### src/rtl/snn_pkg.sv
// Shared types and defaults for the SNN timestep scheduler.
package snn_pkg;

    typedef enum logic [2:0] {
        IDLE,
        CLEAR,
        ACCEPT,
        DRIVE,
        SAMPLE,
        ARGMAX,
        FINISH
    } sched_state_t;

    localparam int SNN_DEF_CNT_WIDTH = 8;
    localparam int SNN_DEF_NUM_STEPS = 16;

endpackage

### src/rtl/snn_spike_counter.sv
// Saturating per-neuron spike counter with synchronous clear; 1-cycle update latency.
// Holds at all-ones; the clear wins over a same-cycle increment.
module snn_spike_counter
    import snn_pkg::*;
#(
    parameter int CNT_WIDTH = SNN_DEF_CNT_WIDTH
) (
    input  logic                 clk,
    input  logic                 rst,
    input  logic                 clr,
    input  logic                 inc,
    output logic [CNT_WIDTH-1:0] count
);

    always_ff @(posedge clk or negedge rst) begin
        if (!rst) begin
            count <= '0;
        end else if (clr) begin
            count <= '0;
        end else if (inc && (count != '1)) begin
            count <= count + CNT_WIDTH'(1);
        end
    end

endmodule

### src/rtl/snn_timestep_scheduler.sv
// Clears a neuron layer, pulses NUM_STEPS accepted spike vectors into it (3 cycles/step minimum,
// waits indefinitely in ACCEPT for in_valid) and counts output spikes; SNN_SCHED_WINNER_EN adds argmax.
module snn_timestep_scheduler
    import snn_pkg::*;
#(
    parameter int NUM_INPUTS   = 4,
    parameter int NUM_NEURONS  = 4,
    parameter int NUM_STEPS    = SNN_DEF_NUM_STEPS,
    parameter int CNT_WIDTH    = SNN_DEF_CNT_WIDTH,
    parameter int CLEAR_CYCLES = 2,
    localparam int WIN_W       = (NUM_NEURONS > 1) ? $clog2(NUM_NEURONS) : 1
) (
    input  logic                             clk,
    input  logic                             rst,
    input  logic                             start,
    output logic                             busy,
    output logic                             done,
    input  logic                             in_valid,
    output logic                             in_ready,
    input  logic [NUM_INPUTS-1:0]            in_spikes,
    output logic                             neuron_rst,
    output logic [NUM_INPUTS-1:0]            neuron_spike_in,
    input  logic [NUM_NEURONS-1:0]           neuron_spike_out,
    output logic [NUM_NEURONS*CNT_WIDTH-1:0] spike_count,
    output logic [WIN_W-1:0]                 winner,
    output logic                             winner_valid
);

    localparam int CLR_W  = (CLEAR_CYCLES > 1) ? $clog2(CLEAR_CYCLES) : 1;
    localparam int STEP_W = (NUM_STEPS > 1) ? $clog2(NUM_STEPS) : 1;
    localparam logic [CLR_W-1:0]  CLR_LAST  = CLR_W'(CLEAR_CYCLES - 1);
    localparam logic [STEP_W-1:0] STEP_LAST = STEP_W'(NUM_STEPS - 1);

    sched_state_t          state, state_nxt;
    logic [CLR_W-1:0]      clr_cnt;
    logic [STEP_W-1:0]     step_cnt;
    logic [NUM_INPUTS-1:0] spike_reg;
    logic                  cnt_clr;
    logic [CNT_WIDTH-1:0]  cnt [NUM_NEURONS];

    assign cnt_clr = (state == IDLE) && start;

    for (genvar i = 0; i < NUM_NEURONS; i++) begin : g_cnt
        snn_spike_counter #(
            .CNT_WIDTH(CNT_WIDTH)
        ) u_cnt (
            .clk  (clk),
            .rst  (rst),
            .clr  (cnt_clr),
            .inc  ((state == SAMPLE) && neuron_spike_out[i]),
            .count(cnt[i])
        );
        assign spike_count[i*CNT_WIDTH +: CNT_WIDTH] = cnt[i];
    end

`ifdef SNN_SCHED_WINNER_EN
    localparam sched_state_t AFTER_STEPS = ARGMAX;
    localparam logic [WIN_W-1:0] SCAN_LAST = WIN_W'(NUM_NEURONS - 1);

    logic [WIN_W-1:0]     scan_idx, best_idx, winner_q;
    logic [CNT_WIDTH-1:0] best_cnt, scan_cnt;
    logic                 scan_gt, winner_valid_q;

    assign scan_cnt = cnt[scan_idx];
    // Strict compare against a zero seed: ties keep the lower index, all-zero leaves index 0.
    assign scan_gt  = scan_cnt > best_cnt;

    always_ff @(posedge clk or negedge rst) begin
        if (!rst) begin
            scan_idx       <= '0;
            best_idx       <= '0;
            best_cnt       <= '0;
            winner_q       <= '0;
            winner_valid_q <= 1'b0;
        end else begin
            if (cnt_clr) begin
                winner_valid_q <= 1'b0;
            end
            if (state == SAMPLE) begin
                scan_idx <= '0;
                best_idx <= '0;
                best_cnt <= '0;
            end
            if (state == ARGMAX) begin
                scan_idx <= scan_idx + WIN_W'(1);
                if (scan_gt) begin
                    best_idx <= scan_idx;
                    best_cnt <= scan_cnt;
                end
                if (scan_idx == SCAN_LAST) begin
                    winner_q       <= scan_gt ? scan_idx : best_idx;
                    winner_valid_q <= scan_gt || (best_cnt != '0);
                end
            end
        end
    end

    assign winner       = winner_q;
    assign winner_valid = winner_valid_q;
`else
    localparam sched_state_t AFTER_STEPS = FINISH;

    assign winner       = '0;
    assign winner_valid = 1'b0;
`endif

    always_ff @(posedge clk or negedge rst) begin
        if (!rst) begin
            state <= IDLE;
        end else begin
            state <= state_nxt;
        end
    end

    always_comb begin
        state_nxt = state;
        unique case (state)
            IDLE:   if (start) state_nxt = CLEAR;
            CLEAR:  if (clr_cnt == CLR_LAST) state_nxt = ACCEPT;
            ACCEPT: if (in_valid) state_nxt = DRIVE;
            DRIVE:  state_nxt = SAMPLE;
            SAMPLE: state_nxt = (step_cnt == STEP_LAST) ? AFTER_STEPS : ACCEPT;
`ifdef SNN_SCHED_WINNER_EN
            ARGMAX: if (scan_idx == SCAN_LAST) state_nxt = FINISH;
`endif
            FINISH: state_nxt = IDLE;
            default: state_nxt = IDLE;
        endcase
    end

    always_ff @(posedge clk or negedge rst) begin
        if (!rst) begin
            clr_cnt   <= '0;
            step_cnt  <= '0;
            spike_reg <= '0;
        end else begin
            if (cnt_clr) begin
                clr_cnt  <= '0;
                step_cnt <= '0;
            end
            if (state == CLEAR) begin
                clr_cnt <= clr_cnt + CLR_W'(1);
            end
            if (state == SAMPLE) begin
                step_cnt <= step_cnt + STEP_W'(1);
            end
            if ((state == ACCEPT) && in_valid) begin
                spike_reg <= in_spikes;
            end
        end
    end

    assign busy            = (state != IDLE);
    assign done            = (state == FINISH);
    assign in_ready        = (state == ACCEPT);
    assign neuron_rst      = (state == CLEAR);
    assign neuron_spike_in = (state == DRIVE) ? spike_reg : '0;

endmodule

### config.mk
export PLATFORM = ihp-sg13g2
export DESIGN_NAME = snn_timestep_scheduler
export DESIGN_NICKNAME = d
export VERILOG_FILES = /design/src/rtl/snn_pkg.sv /design/src/rtl/snn_spike_counter.sv /design/src/rtl/snn_timestep_scheduler.sv
export SDC_FILE = /design/constraint.sdc
export NUM_CORES = 1
export LEC_CHECK = 0
export ABC_AREA = 1
export BUFFER_PORTS_ARGS = -buffer_cell sg13g2_buf_2
export CAP_MARGIN = 15
export CORE_ASPECT_RATIO = 1.4
export CORE_MARGIN = 25
export CORE_UTILIZATION = 59
export CTS_BUF_LIST = sg13g2_buf_8 sg13g2_buf_16
export CTS_CLUSTER_DIAMETER = 40
export CTS_CLUSTER_SIZE = 6
export DETAILED_ROUTE_END_ITERATION = 12
export PLACE_DENSITY = 0.87
export SETUP_SLACK_MARGIN = 0.2
export SYNTH_ARGS = -nofsm -noshare
export SYNTH_HDL_FRONTEND = slang
export SYNTH_SLANG_ARGS = --single-unit
### constraint.sdc
create_clock -name clk -period 2.19 [get_ports clk]
set_clock_uncertainty 0.15 [all_clocks]
set_input_delay 0.1095 -clock clk [delete_from_list [all_inputs] [get_ports clk]]
set_output_delay 0.1095 -clock clk [all_outputs]
set_load 0.02 [all_outputs]
### Word-level counts from Yosys, hierarchy flattened

Index checks and enable logic that the tools add are counted.

| storage, ports and cells | value |
|---|---|
| flip-flop bits (word level) | 44 |
| input bits | 12 |
| output and inout bits | 43 |
| logic and storage cells | 64 |

| cells by class | value |
|---|---|
| $add $sub $neg | 6 |
| equality and inequality tests | 13 |
| muxes and demuxes | 18 |
| reductions and logical operators | 19 |

Operators by type and width:

| operator | number |
|---|---|
| $mux 8 | 8 |
| $add 8x1->8 const B | 4 |
| $ne 8x8->1 const B | 4 |
| $pmux 3 s5 | 1 |
| $mux 3 | 4 |
| $mux 4 | 3 |
| $reduce_bool 2->1 | 6 |
| $logic_and 1x1->1 | 10 |
| $eq 3x2->1 const B | 2 |
| $eq 3x3->1 const B | 2 |
| $add 4x1->4 const B | 1 |
| $eq 4x4->1 const B | 1 |
| $ne 2x2->1 const B | 2 |
| $eq 3x1->1 const B | 1 |
| $logic_not 3->1 | 1 |
| $reduce_and 3->1 | 1 |
| $reduce_bool 3->1 | 1 |
| $mux 1 | 2 |
| $ne 2x1->1 const B | 1 |
| $add 1x1->1 const B | 1 |

### Depth between registers and ports, before layout

Gate-level depths: netlist of the first run.

| logic depth | value |
|---|---|
| depth after elaboration | 5 |
| depth in mapped cells | 8 |
| gate-level depth less buffers | 8 |

### Cells and area by module

From an unflattened synthesis of the first run, not the netlist that was laid out.

| unflattened totals | value |
|---|---|
| cell total of the unflattened synthesis | 321 |
| area total of the unflattened synthesis | 4436.2 um^2 |

By module, submodules not included:

| module | times used | cells an instance | area an instance (um^2) | sequential area each (um^2) |
|---|---|---|---|---|
| snn_spike_counter | 4 | 59 | 812.9 | 391.9 |
| snn_timestep_scheduler | 1 | 85 | 1184.8 | 587.9 |

### Least setup slack after synthesis of the first run

Ideal clock, no wire load.

| timing path | value |
|---|---|
| path type | register to register |
| from | register g_cnt[0].u_cnt.count[0] |
| to | register g_cnt[0].u_cnt.count[0] |
| setup time | 0.120 ns |
| arrival | 1.017 ns |
| data required time | 1.920 ns |
| path slack | 0.903 ns |
| stages on the path, launching flop included | 7 |
| buffers on the path | 0 |
| period minus slack after synthesis | 1.287 ns |
| cell sequence | dfrbpq_1 nand3_1 nor3_2 nand4_1 nand2_2 nand3_1 nand2_1 |

| on the way | value |
|---|---|
| word-level cells in the longest chain between the ends | 3 |
| elaborated cells between the ends (all ways) | 6 |
| classes of those cells | add/sub (1); eq/ne (1); mux (2); reduce/logical (2) |

Ends and longest elaborated chain:

| what | line | RTL |
|---|---|---|
| from (decl) | snn_spike_counter.sv:12 | `output logic [CNT_WIDTH-1:0] count` |
| from (signal assigned) | snn_spike_counter.sv:21 | `count <= count + CNT_WIDTH'(1);` |
| $add 8x1->8 / $ne 8x8->1 (equally long branches) | snn_spike_counter.sv:21, snn_spike_counter.sv:20 |  |
| $mux 8 / $logic_and 1x1->1 (equally long branches) | snn_spike_counter.sv:20 | `end else if (inc && (count != '1)) begin` |
| $mux 8 / $reduce_bool 2->1 (equally long branches) | - |  |

Several ways; a longest one is shown, not always the timed one. The select of a mux whose other input is x is not followed.
A chain may end at the register's enable or synchronous reset.

### Worst setup path in the final report of the first run

| timing path | value |
|---|---|
| from | register g_cnt[3].u_cnt.count[0] |
| to | register g_cnt[3].u_cnt.count[0] |

| on the way | value |
|---|---|
| word-level cells in the longest chain between the ends | 3 |
| elaborated cells between the ends (all ways) | 6 |
| classes of those cells | add/sub (1); eq/ne (1); mux (2); reduce/logical (2) |

Ends and longest elaborated chain:

| what | line |
|---|---|
| from (decl) | snn_spike_counter.sv:12 |
| from (signal assigned) | snn_spike_counter.sv:21 |
| $add 8x1->8 / $ne 8x8->1 (equally long branches) | snn_spike_counter.sv:21, snn_spike_counter.sv:20 |
| $mux 8 / $logic_and 1x1->1 (equally long branches) | snn_spike_counter.sv:20 |
| $mux 8 / $reduce_bool 2->1 (equally long branches) | - |

Several ways; a longest one is shown, not always the timed one. The select of a mux whose other input is x is not followed.

==> results of run 1 <==
[worst paths after layout]
check / startpoint / endpoint / slack, ps / depth (start not counted)
min in group asynchronous: rst / g_cnt[3].u_cnt.count[6]$_DFFE_PN0P_ / 40 / 1
hold reg to reg: clr_cnt$_DFFE_PN0P_ / clr_cnt$_DFFE_PN0P_ / 160 / 2
setup / recovery: g_cnt[3].u_cnt.count[0]$_DFFE_PN0P_ / g_cnt[3].u_cnt.count[0]$_DFFE_PN0P_ / 580 / 6
hold / removal: in_valid / state[1]$_DFFE_PN0P_ / 20 / 3
setup reg to reg: g_cnt[3].u_cnt.count[0]$_DFFE_PN0P_ / g_cnt[3].u_cnt.count[0]$_DFFE_PN0P_ / 580 / 6
max in group asynchronous: rst / g_cnt[1].u_cnt.count[0]$_DFFE_PN0P_ / 1320 / 3
[stage by stage]
stage               area, µm²  hold WS [ps]  power, mW
finish                   5000          17.4       2.31
CTS                      5000          10.1       2.33
global route             5000          16.2       2.41
detailed placement       4700           153       1.81
floorplan                4220          56.5       1.65
global placement         4700           135       1.79
[cell usage after synthesis, drive strengths merged]
cell type  number  area, µm²
buf             8       67.1
a22oi           1       10.8
tielo           1       7.26
inv            38        223
dfrbpq         44       2160
nor2           16        120
a21o            4       50.8
nand3          36        327
a21oi           5       45.4
o21ai          13        118
xnor2           3       43.5
and3            1       12.7
nand2b          6       54.4
nor2b           8       72.6
nand2          60        450
nand4          15        163
xor2            7        102
mux2            4       72.6
nor3            9        111
[critical path: cells and delay by family (launching register included)]
family	cells	cell delay, ps
DFF	1	230
and+or+nand+nor	6	1100
[logic make-up after synthesis]
| family | after synthesis | share of synthesized area [%] |
|---|---|---|
| AOI/OAI and AO/OA | 23 | 5.35 |
| xor gates and xnor gates | 10 | 3.45 |
| buffers and inverters | 46 | 6.90 |
| DFF | 44 | 51.3 |
| muxes | 4 | 1.73 |
| other | 1 | 0.173 |
| and+or+nand+nor | 151 | 31.1 |
[routing by layer]
layer   vias up  share of wire, %  global-route usage, %
Metal1     1099                 -                      -
Metal5        -                 0                      0
Metal2      842                60                   17.6
Metal3       18                39                   8.94
Metal4        0              0.95                      0
[final cells by class]
cell class	instances	area share [%]
sequential	44	43.1
inverter	38	4.46
tie	3	0.435
multi-input combinational	188	35.0
clock buffer	9	4.24
clock inverter	4	0.435
timing repair buffer	67	12.3
[power groups by stage]
stage	logic, mW	clock network, mW	registers (mW)
finish	0.455	0.505	1.35
global route	0.501	0.548	1.37
CTS	0.458	0.516	1.35
detailed placement	0.455	0	1.36
global placement	0.438	0	1.36
floorplan	0.278	0	1.37
[timing repair]
item                                    CTS  global route
endpoints found under the hold margin     4             0
setup buffers                             0             0
hold buffers                              4             0
endpoints found under the setup margin    0             0
==> metrics.cfg, run 1 <==
[critical_path]
crit_slowest_cell = nand4_1
cp.arrival_ps = 1510
setup.worst_path.start_class = flop
cp.required_ps = 2090
crit_path_max_incr_delay_ps = 370
path_max_fanout = 7
crit_chain = nand3_1, nor3_1, nand4_1, nand2_2, nand3_1, nand2_1
critical_path_class = reg2reg
cp_common_cell = nand3_1
cp-end-kind = flop

[timing]
max-slew-margin-rel_pct = 86.1
finalSetupViolations = 0
max_freq_ghz = 0.621
drv_fanout = 0
fin_crit_ps = 1610
setup_tns_ps = 0
report.final.slew_viol_count = 0
finalHoldViolCount = 0
worst_slack_ps = 581
fin_crit_sh_pct = 73.5
rsz0062_at_grt = no
worst_pin_slew_ps = 349

[place]
globalplace.congestion = 0.529
dp_hpwl_mm = 6.27
port_buffers = 51
pre_cts_ws_ps = 596
place_inst = 336

[clock_network]
cts_resized = 0
cts_made_buffers = 9
cts_max_path_buffers = 2
cts_root_buf = buf_8
htreeDepth = 3
clk_pin_slew_ps = 30
cts_tree = done
numClockSinks = 44
clkLatencyLatePin_ps = 170

[flow_run]
cap_violations = 0

[finish]
multi_input_area_um2 = 1750
drive_gt1_share_pct = 20.4
final_common_cell = nand2_1
largest_reg_flops = 32
final_cell_mix = 56 x nand2_1, 51 x buf_2, 44 x dfrbpq_1
syn_to_final_growth_pct = 18.9
finalNonFillerCells = 353
seqCellArea_um2 = 2160
num_antenna_cells = 0
layout.nets = 363
fin_util_pct = 72.1
nFillCells = 339

[die]
die_x_um = 121
initial_core_util_pct = 60.6
core_um2 = 6930
dieArea_um2 = 18200
boundaryPins = 55
dieHeight_um = 150
taps = 0
rows = 26

[synth]
avgSynthCellArea_um2 = 15.1
synth.distinct_cells = 25
ys_seq_elements = 44
syn_area_um2 = 4210
seq_area_frac_synth_pct = 51.3
yosys_warnings = 1
syn_inst = 279

[grt]
gr-total-overflow = 0
grt_max_degree = 9
grt_pass1_vias = 2031
grt_pass1_wl_mm = 12.8
grt_antenna_before_repair = 0
grt_use_total_pct = 6.39

[worst_hold_path]
hold_path_class = in2reg

[routing]
wl_per_cell_um = 22.3
final_antenna_net_count = 0
drtPass1Iterations = 4
drcViolationCount = 0
viasPerCell = 5.55
drt_iter0_drc = 130
drt_wl_total_mm = 7.87
wl_metal2_mm = 4.75
via_count = 1959
routed-wl-metal4_um = 75
metal3_length_mm = 3.05

[power_and_ir_drop]
comb_power_share_pct = 19.7
ir_drop_uv = 4290
netSwitchingFraction_pct = 23.7
switchingPower_mw = 0.548
p_leak_nw = 148
p_clk_share_pct = 21.9
p_int_mw = 1.76
pwr_density_cell_nw_per_um2 = 462
seqPwrFrac_pct = 58.5

[status]
outcome = finished, final reports clean

No activity file was read; power rests on OpenSTA's default activity.
==> run 2: changes to the inputs <==
CORE_UTILIZATION = 55   (was 59)
PLACE_DENSITY = 0.82   (was 0.87)
clock period = 1.7 ns   (was 2.19 ns; I/O delays follow)
==> metrics.cfg, run 2 (same netlist as run 1, synthesis figures left out) <==
[place]
place_area_um2 = 4720
place_inst = 339
port_buffers = 51
globalplace.congestion = 0.539
dp_hpwl_mm = 6.31
pre_cts_ws_ps = 237

[timing]
whs_ps = 48.8
max-slew-margin-rel_pct = 88.7
fin_crit_ps = 1440
max_freq_ghz = 0.693
setup_tns_ps = 0
finalHoldViolCount = 0
fin_crit_sh_pct = 84.8
rsz0062_at_grt = no
worst_pin_slew_ps = 282
worst_slack_ps = 258
drv_fanout = 0
report.final.slew_viol_count = 0
finalSetupViolations = 0

[power_and_ir_drop]
power.total_mw = 2.99
comb_power_share_pct = 19.7
p_int_mw = 2.27
netSwitchingFraction_pct = 23.9
seqPwrFrac_pct = 58.3
p_clk_share_pct = 22.0
p_leak_nw = 156
pwr_density_cell_nw_per_um2 = 577
switchingPower_mw = 0.713
ir_drop_uv = 7590

[critical_path]
cp.arrival_ps = 1350
cp_common_cell = nand3_1
cp.required_ps = 1610
crit_chain = nand3_1, nor3_2, nand4_1, nand2_2, nand3_1, nand2_1
cp-end-kind = flop
crit_slowest_cell = dfrbpq_1
critical_path_class = reg2reg
crit_path_max_incr_delay_ps = 240
setup.worst_path.start_class = flop
path_max_fanout = 7

[finish]
fin_util_pct = 71.8
final_common_cell = nand2_1
num_antenna_cells = 0
syn_to_final_growth_pct = 23.2
final_cell_area_um2 = 5180
multi_input_area_um2 = 1760
layout.nets = 383
final_cell_mix = 56 x nand2_1, 51 x buf_2, 44 x dfrbpq_1
finalNonFillerCells = 373
largest_reg_flops = 32
drive_gt1_share_pct = 19.8
seqCellArea_um2 = 2160
nFillCells = 352

[grt]
grt_pass1_wl_mm = 13.0
grt_max_degree = 9
grt_antenna_before_repair = 0
gr-total-overflow = 0
grt_pass1_vias = 2027
grt_use_total_pct = 6.14

[routing]
drt_wl_total_mm = 8.30
wl_per_cell_um = 22.3
viasPerCell = 5.74
drtPass1Iterations = 4
final_antenna_net_count = 0
drt_iter0_drc = 145
drcViolationCount = 0
via_count = 2141

[clock_network]
numClockSinks = 44
cts_root_buf = buf_8
cts_tree = done
cts_made_buffers = 9
clkLatencyLatePin_ps = 170
htreeDepth = 3
clk_pin_slew_ps = 30
cts_max_path_buffers = 2

[status]
outcome = finished, final reports clean

[die]
dieHeight_um = 153
taps = 0
dieArea_um2 = 19000
core_um2 = 7220
initial_core_util_pct = 58.3
die_x_um = 124
rows = 26
boundaryPins = 55

[worst_hold_path]
hold_path_class = in2reg

[flow_run]
cap_violations = 0

run 2: final cells by class:
cell class / count / area share [%]
tie: 3 / 0.420
inverter: 38 / 4.31
sequential: 44 / 41.6
timing repair buffer: 87 / 15.2
clock inverter: 4 / 0.420
clock buffer: 9 / 4.10
multi-input combinational: 188 / 34.0
run 2: timing repair:
item                                   in CTS  in global routing
gates resized for setup                     0                  1
setup buffers                               0                 15
endpoints found under the hold margin       7                  0
hold buffers                                6                  0
setup endpoints to repair                   0                 20
run 2: critical path, delay by kind of cell, from the launching register on:
kind             cells  cell delay (ps)
flip-flops           1              240
AND/OR/NAND/NOR      6              950
run 2: final timing paths:
kind                       cells past startpoint                           startpoint  slack, ps                                  end
max                                            6  g_cnt[2].u_cnt.count[0]$_DFFE_PN0P_        260  g_cnt[2].u_cnt.count[5]$_DFFE_PN0P_
min                                            5                  neuron_spike_out[1]         50  g_cnt[1].u_cnt.count[6]$_DFFE_PN0P_
max reg2reg                                    6  g_cnt[2].u_cnt.count[0]$_DFFE_PN0P_        260  g_cnt[2].u_cnt.count[5]$_DFFE_PN0P_
min reg2reg                                    2                  clr_cnt$_DFFE_PN0P_        150                  clr_cnt$_DFFE_PN0P_
max in group asynchronous                      4                                  rst        590  g_cnt[0].u_cnt.count[1]$_DFFE_PN0P_
min in group asynchronous                      2                                  rst        320  g_cnt[3].u_cnt.count[6]$_DFFE_PN0P_
run 2: routing by layer:
layer	vias up	routed length, µm	global-route usage [%]
Metal3	41	3470	8.53
Metal2	967	4680	16.9
Metal5	-	0	0
Metal4	0	149	0.145
Metal1	1133	-	-
run 2: power by group through the flow:
stage                     Clock [mW]  Combinational (mW)  Sequential, mW
final                          0.656               0.590            1.74
after global routing           0.714               0.654            1.76
after CTS                      0.669               0.595            1.74
after detailed placement           0               0.589            1.75
after global placement             0               0.574            1.75
after floorplan                    0               0.358            1.76
==> run 3: changes to the inputs <==
clock period = 1.45 ns   (was 1.7 ns; I/O delays follow)
==> metrics.cfg, run 3 (same netlist as run 1, synthesis figures left out) <==
[grt]
grt_antenna_before_repair = 0
grt_max_degree = 9
grt_pass1_vias = 2138
gr-total-overflow = 0
grt_use_total_pct = 6.29
grt_pass1_wl_mm = 13.5

[critical_path]
cp.required_ps = 1350
path_max_fanout = 4
critical_path_class = reg2reg
cp-end-kind = flop
setup.worst_path.start_class = flop
cp.arrival_ps = 1110

[power_and_ir_drop]
p_int_mw = 2.74
power.total_mw = 3.62
seqPwrFrac_pct = 56.4
switchingPower_mw = 0.878
ir_drop_uv = 5870
pwr_density_cell_nw_per_um2 = 671
p_leak_nw = 151
comb_power_share_pct = 22.0
p_clk_share_pct = 21.6
netSwitchingFraction_pct = 24.2

[timing]
whs_ps = 28.2
worst_slack_ps = 234
setup_tns_ps = 0
max-slew-margin-rel_pct = 91.9
max_freq_ghz = 0.823
report.final.slew_viol_count = 0
finalSetupViolations = 0
worst_pin_slew_ps = 202
finalHoldViolCount = 0
fin_crit_ps = 1220
fin_crit_sh_pct = 83.8
drv_fanout = 0
rsz0062_at_grt = yes

[place]
port_buffers = 51
dp_hpwl_mm = 6.34
globalplace.congestion = 0.536
place_inst = 346
place_area_um2 = 4810
pre_cts_ws_ps = 161

[finish]
final_cell_mix = 64 x buf_2, 53 x nand2_1, 37 x inv_1
final_common_cell = buf_2
fin_util_pct = 74.8
syn_to_final_growth_pct = 28.4
finalNonFillerCells = 393
layout.nets = 400
num_antenna_cells = 0
drive_gt1_share_pct = 28.0
final_cell_area_um2 = 5400
largest_reg_flops = 32

[die]
dieHeight_um = 153
initial_core_util_pct = 58.3
rows = 26
core_um2 = 7220
taps = 0
die_x_um = 124
dieArea_um2 = 19000
boundaryPins = 55

[routing]
viasPerCell = 5.49
drt_iter0_drc = 233
drcViolationCount = 0
wl_per_cell_um = 21.8
drtPass1Iterations = 4
drt_wl_total_mm = 8.59
final_antenna_net_count = 0
via_count = 2157

[clock_network]
cts_tree = done
cts_max_path_buffers = 2
cts_root_buf = buf_8
cts_made_buffers = 9
numClockSinks = 44
htreeDepth = 3
clk_pin_slew_ps = 30
clkLatencyLatePin_ps = 170

[flow_run]
cap_violations = 0

[worst_hold_path]
hold_path_class = in2reg

[status]
outcome = finished, final reports clean

run 3: changes by cell type in the layout (fill, tap and decap cells not counted), moves of 2 or more:
cell / before / now
nand2_1: 56 / 53
nand2_2: 4 / 7
nor3_2: 5 / 7
dfrbpq_2: 0 / 12
inv_1: 39 / 37
nor3_1: 4 / 2
inv_2: 0 / 5
dfrbpq_1: 44 / 32
buf_1: 29 / 34
buf_2: 51 / 64
run 3: final timing paths:
kind | startpoint | endpoint | slack [ps] | cells past startpoint
setup / recovery | g_cnt[0].u_cnt.count[1]$_DFFE_PN0P_ | g_cnt[0].u_cnt.count[0]$_DFFE_PN0P_ | 230 | 7
hold / removal | neuron_spike_out[1] | g_cnt[1].u_cnt.count[2]$_DFFE_PN0P_ | 30 | 5
setup reg to reg | g_cnt[0].u_cnt.count[1]$_DFFE_PN0P_ | g_cnt[0].u_cnt.count[0]$_DFFE_PN0P_ | 230 | 7
hold reg to reg | step_cnt[1]$_DFFE_PN0P_ | step_cnt[1]$_DFFE_PN0P_ | 150 | 2
max in group asynchronous | rst | g_cnt[0].u_cnt.count[5]$_DFFE_PN0P_ | 420 | 4
min in group asynchronous | rst | g_cnt[3].u_cnt.count[7]$_DFFE_PN0P_ | 350 | 2
run 3: layer usage:
metal   global-route usage (%)  vias up  routed length, µm
Metal1                       -     1174                  -
Metal2                    17.6      924               4790
Metal3                    8.69       59               3420
Metal4                       0        0                372
Metal5                       0        -                  0
run 3: critical path, cell delays in order (launching register included):
cell      delay (ps)
dfrbpq_2         200
nand3_1          130
nor3_2           120
nand4_1          180
buf_1            110
buf_1             80
nand4_1           60
nand2_1           60
run 3: timing repair:
action,4_1_cts,5_1_grt
setup buffers,4,21
pin swaps,3,15
resized for setup,1,21
hold buffers,6,0
hold endpoints to repair,10,0
endpoints found under the setup margin,19,34
run 3: power groups by stage:
stage | registers [mW] | clock network [mW] | logic, mW
finish | 2.04 | 0.784 | 0.797
global route | 2.06 | 0.857 | 0.879
CTS | 2.05 | 0.802 | 0.720
detailed placement | 2.06 | 0 | 0.701
global placement | 2.06 | 0 | 0.689
floorplan | 2.08 | 0 | 0.419
run 3: area by class of cell:
class,count,area [µm²]
clock buffer,9,212
inverter,38,232
clock inverter,7,38.1
tie,3,21.8
fill,318,1820
timing repair buffer,104,925
multi-input combinational,188,1790
sequential,44,2180
